`config.mk`:
```
export PLATFORM = asap7
export DESIGN_NAME = clk_sel_ctrl
export DESIGN_NICKNAME = d
export VERILOG_FILES = /design/src/rtl/clk_sel_ctrl_pkg.sv /design/src/rtl/settle_counter.sv /design/src/rtl/clk_sel_ctrl.sv
export SDC_FILE = /design/constraint.sdc
export NUM_CORES = 1
export LEC_CHECK = 0
export BUFFER_PORTS_ARGS = -buffer_cell BUFx2_ASAP7_75t_R
export CORE_UTILIZATION = 50
export CORNER = WC
export CTS_CLUSTER_SIZE = 40
export DETAILED_ROUTE_END_ITERATION = 8
export GPL_ROUTABILITY_DRIVEN = 0
export PLACE_DENSITY = 0.72
export SYNTH_ARGS = -nofsm -noshare
export SYNTH_HDL_FRONTEND = slang
export SYNTH_SLANG_ARGS = --single-unit
```
`constraint.sdc`:
```
# times in ps, capacitances in fF
create_clock -name CLK -period 500 [get_ports CLK]
set_clock_uncertainty 10 [all_clocks]
set_input_delay 100 -clock CLK [delete_from_list [all_inputs] [get_ports CLK]]
set_output_delay 100 -clock CLK [all_outputs]
set_load 0.5 [all_outputs]
```
`src/rtl/clk_sel_ctrl_pkg.sv`:
```
// Shared types and constants for the clock-select sequencer.
package clk_sel_ctrl_pkg;

   typedef enum logic [1:0] {
      IDLE     = 2'd0,
      WAIT_OFF = 2'd1,
      WAIT_ON  = 2'd2,
      ACK      = 2'd3
   } state_t;

   // Safe post-reset mux configuration: source 0 selected and running.
   localparam logic RST_S   = 1'b0;
   localparam logic RST_CE0 = 1'b1;
   localparam logic RST_CE1 = 1'b0;

   // Width of a counter that must hold values up to and including settle.
   function automatic int cnt_width(input int settle);
      return $clog2(settle + 1);
   endfunction

endpackage

```
`src/rtl/settle_counter.sv`:
```
// Loadable down-counter with zero flag; times both settle phases of a switch.
module settle_counter
   import clk_sel_ctrl_pkg::*;
#(
   parameter int SETTLE_CYCLES = 8,
   parameter int CW            = cnt_width(SETTLE_CYCLES)
) (
   input  logic CLK,
   input  logic RST,
   input  logic load,
   input  logic dec,
   output logic zero
);

   localparam logic [CW-1:0] RELOAD = CW'(SETTLE_CYCLES - 1);

   logic [CW-1:0] count_q;

   // Load wins over decrement; decrement saturates at zero.
   always_ff @(posedge CLK) begin
      if (RST) begin
         count_q <= '0;
      end else if (load) begin
         count_q <= RELOAD;
      end else if (dec && (count_q != '0)) begin
         count_q <= count_q - CW'(1);
      end
   end

   assign zero = (count_q == '0);

endmodule

```
`src/rtl/clk_sel_ctrl.sv`:
```
// Glitch-free select sequencer for a two-input clock mux: gate old source,
// settle, flip select, settle, enable new source.
// Optional feature macro: CLKSEL_LOCK_EN adds a LOCK input that blocks
// acceptance of new requests while high.
// Handshake: a request transfers on a rising edge where REQ_VALID and
// REQ_READY are both high; REQ_VALID must be held until then.
module clk_sel_ctrl
   import clk_sel_ctrl_pkg::*;
#(
   parameter int SETTLE_CYCLES = 8
) (
   input  logic CLK,
   input  logic RST,
   input  logic REQ_VALID,
   input  logic REQ_SEL,
`ifdef CLKSEL_LOCK_EN
   input  logic LOCK,
`endif
   output logic REQ_READY,
   output logic S,
   output logic CE0,
   output logic CE1,
   output logic BUSY,
   output logic DONE
);

   state_t state_q, state_d;
   logic   s_q, s_d;
   logic   ce0_q, ce0_d;
   logic   ce1_q, ce1_d;
   logic   busy_q, busy_d;
   logic   done_q, done_d;
   logic   ready_q, ready_d;
   logic   sel_q, sel_d;
   logic   cnt_load, cnt_dec, cnt_zero;
   logic   accept;

`ifdef CLKSEL_LOCK_EN
   assign REQ_READY = ready_q & ~LOCK;
`else
   assign REQ_READY = ready_q;
`endif

   assign accept = REQ_VALID && REQ_READY;

   settle_counter #(.SETTLE_CYCLES(SETTLE_CYCLES)) u_settle (
      .CLK  (CLK),
      .RST  (RST),
      .load (cnt_load),
      .dec  (cnt_dec),
      .zero (cnt_zero)
   );

   // State and registered outputs.
   always_ff @(posedge CLK) begin
      if (RST) begin
         state_q <= IDLE;
         s_q     <= RST_S;
         ce0_q   <= RST_CE0;
         ce1_q   <= RST_CE1;
         busy_q  <= 1'b0;
         done_q  <= 1'b0;
         ready_q <= 1'b1;
         sel_q   <= RST_S;
      end else begin
         state_q <= state_d;
         s_q     <= s_d;
         ce0_q   <= ce0_d;
         ce1_q   <= ce1_d;
         busy_q  <= busy_d;
         done_q  <= done_d;
         ready_q <= ready_d;
         sel_q   <= sel_d;
      end
   end

   // Next state and next registered output values.
   always_comb begin
      state_d  = state_q;
      s_d      = s_q;
      ce0_d    = ce0_q;
      ce1_d    = ce1_q;
      busy_d   = busy_q;
      done_d   = 1'b0;
      ready_d  = ready_q;
      sel_d    = sel_q;
      cnt_load = 1'b0;
      cnt_dec  = 1'b0;
      case (state_q)
         IDLE: begin
            if (accept) begin
               ready_d = 1'b0;
               if (REQ_SEL == s_q) begin
                  done_d  = 1'b1;
                  state_d = ACK;
               end else begin
                  // Only the active source's enable can be high here.
                  if (s_q) ce1_d = 1'b0;
                  else     ce0_d = 1'b0;
                  sel_d    = REQ_SEL;
                  busy_d   = 1'b1;
                  cnt_load = 1'b1;
                  state_d  = WAIT_OFF;
               end
            end
         end
         WAIT_OFF: begin
            if (cnt_zero) begin
               s_d      = sel_q;
               cnt_load = 1'b1;
               state_d  = WAIT_ON;
            end else begin
               cnt_dec = 1'b1;
            end
         end
         WAIT_ON: begin
            if (cnt_zero) begin
               ce0_d   = ~s_q;
               ce1_d   = s_q;
               busy_d  = 1'b0;
               done_d  = 1'b1;
               ready_d = 1'b1;
               state_d = IDLE;
            end else begin
               cnt_dec = 1'b1;
            end
         end
         ACK: begin
            ready_d = 1'b1;
            state_d = IDLE;
         end
         default: state_d = IDLE;
      endcase
   end

   assign S    = s_q;
   assign CE0  = ce0_q;
   assign CE1  = ce1_q;
   assign BUSY = busy_q;
   assign DONE = done_q;

endmodule

```
==> results.md <==
- Post-synth top flop: DFFHQNx1
- Num rows: 17
- Routed M3 length: 88 um
- Fmax: ~2700 MHz
- Die height: 6.68 um
- Final wirelength: 180 um
- CP arrival: 267 ps
- Antenna cell count: 0
- Setup TNS: 0 ps
- M4 wire len: 13 um
- Core area: 21.3 um^2
- Synth area leader: DFFHQNx1
- Post-CTS Hold Fix Bufs: 0
- Pleak: 0.139 uW
- Min-delay src: RST
- Nets: 96
- Sequential area share after synthesis: 0.346
- Synth unique cells: 33
- Clock Pin Slew Worst Setup and Hold Paths: 43 ps
- Cells resized by post-CTS repair: 0
- Synth cell count leaders: INVx1 (14), DFFHQNx1 (13), AO21x1 (5), AND3x1 (4), OA21x2 (4)
- CTS tree: built
- Clk sink count: 13
- Peak supply drop: approximately 3.2 mV
- Global route total overflow: 0
- Seq cells post-synth: 13
- Area of the multi-input gates: 5.89 um^2
- Skew-Pair Late Insertion Delay: 64 ps
- Post-route minimum period: roughly 380 ps
- Final worst setup slack: 123 ps
- Via count: 760
- Setup crit start kind: flop
- CTS root buf: BUFx2
- IO Count: 10
- WHS Path Cells: 2
- Postcts setup bufs: 0
- Status: finished, final reports clean
- Unrepaired setup endpoints after global routing: no
- Dpl hpwl: 137 um
- Drt wl/cell: 1.44 um
- Critical path peak fanout: 7
- Finished Cell Area: 12.4 um^2
- Async SR Flop Fraction: 0
- Max-slew violation count: 0
- Req. time, crit path: 390 ps
- CP Capture Type: output port
- Initial core utilization: 0.514
- Worst Max-Slew Pin Slew: 135 ps
- Non-Filler Instances: 125
- M2 wire length: 70 um
- First-pass GRT wire length: 296 um
- Layout fillers: 113
- Max Used Layer: M5
- Area Overhead vs Synth: 13.4%
- Most frequent cell after synthesis: INVx1
- Final hold vios: 0
- Setup violators final: 0
- End of the worst register-to-register path: CE1
- Synth top area share: 0.346
- Total GRT Usage: 0.0549
- Synth top area cells: DFFHQNx1 (35%), INVx1 (5.6%), AO21x1 (4.0%)
- Synthesized cell area: 11.0 um^2
- IO buf count: 9
- Vias per cell: 6.08
- WS Path Type: reg -> out
- Detailed Routing Iterations Pass 1: 2
- P per Cell Area: 9920 nW/um^2
- Largest net degree at the start of global routing: 13
- RR Startpoint: u_settle.count_q[0]
- Final period utilization: 0.754
- Max_slew headroom: 0.577
- Pre-CTS setup slack: 144 ps
- Synth Instances: 83
- Max H-tree Level: 1
- Worst Hold Class: in -> reg
- Max-Cap Viols: 0
- Chip width: between 6 and 7 um
- Post-Syn Nets: just under 90
- R2r setup slk: 136 ps
- Warnings from Yosys: 1
- Seq. cell area: 3.79 um^2
- Hold Path End: u_settle.count_q[1]
- Mean Syn Cell Area: 0.132 um^2
- DP Cell Count: between 100 and 150
- Detail Route Antenna Nets: 0
- R2R cell count: 4
- Die area: between 40 and 50 um^2
- Vias in the first global route: 703
- Drc violations: 0
- Number of CTS-inserted buffers: 3
- First-iteration detailed-routing DRC count: 17
- Max Root-Sink Buffers: 2
- DP Area: approximately 12 um^2
- Share of layout cells above drive strength 1: 0.363
## worst max-delay path by stage
| stage | from | endpoint | slack (ps) | cells after the start |
|---|---|---|---|---|
| detailed placement | u_settle.count_q[0] | CE1 | 144 | 4 |
| finish | S | S | 123 | 2 |
| floorplan | u_settle.count_q[0] | CE1 | 176 | 5 |
| global placement | REQ_SEL | u_settle.count_q[2] | 149 | 5 |
| CTS | S | S | 123 | 2 |
| global route | S | S | 111 | 2 |
## registers in the layout, summed over array words and instances, names as in the netlist
register	count
S	1
u_settle.count_q	4
BUSY	1
REQ_READY	1
CE0	1
state_q	2
CE1	1
DONE	1
sel_q	1
## metrics by stage
stage                      util  total power [uW]  hold WS (ps)
after floorplan               -               102          72.8
after global placement    0.563               103          75.7
after detailed placement  0.563               104          76.2
after CTS                 0.583               123          68.5
after global routing      0.583               127          68.9
final                     0.583               123          67.4
## area by class of cell
cell class,instances,share of cell area
inverters,15,0.0540
clock buffers,4,0.0340
flip-flops and latches,13,0.305
multi-input cells,50,0.474
well taps,34,0.0798
repair buffers,9,0.0528
## logic make-up (layout without fill, tap and decap cells)
group | after synthesis | in the layout | share of synthesized area
and+or+nand+nor | 22 | 22 | 0.210
DFF | 13 | 13 | 0.346
AOI/OAI and AO/OA | 24 | 24 | 0.268
xor gates and xnor gates | 4 | 4 | 0.0599
buffers and inverters | 20 | 28 | 0.116
## worst max-delay path, cell delays in order, from the launching register on
cell,delay [ps]
DFFHQNx1,119
INVx1,45
BUFx2,40
## where the power goes
group	total, uW	switching [uW]	leakage (uW)	internal [uW]
clock network	20.0	8.64	0.00707	11.3
registers	46.0	8.90	0.0362	37.1
logic	57.2	27.5	0.0961	29.6
## placed cells by master (no fill, tap or decap), types with 2 or more instances in the layout
cell / count
AND2x2: 3
AND3x1: 4
AND4x1: 2
AO21x1: 5
AOI211x1: 2
AOI21x1: 3
BUFx2: 12
DFFHQNx1: 13
INVx1: 14
OA21x2: 4
OA22x2: 2
OAI21x1: 3
OR3x1: 2
OR4x1: 3
XOR2x2: 2
## per-layer routing
| metal | up-vias | track usage |
|---|---|---|
| M1 | 299 | - |
| M2 | 413 | 0.118 |
| M3 | 39 | 0.105 |
| M4 | 9 | 0.0253 |
| M5 | 0 | 0.0209 |
| M6 | 0 | 0 |
| M7 | - | 0 |
Note: power is estimated with default switching activity, not from simulation.
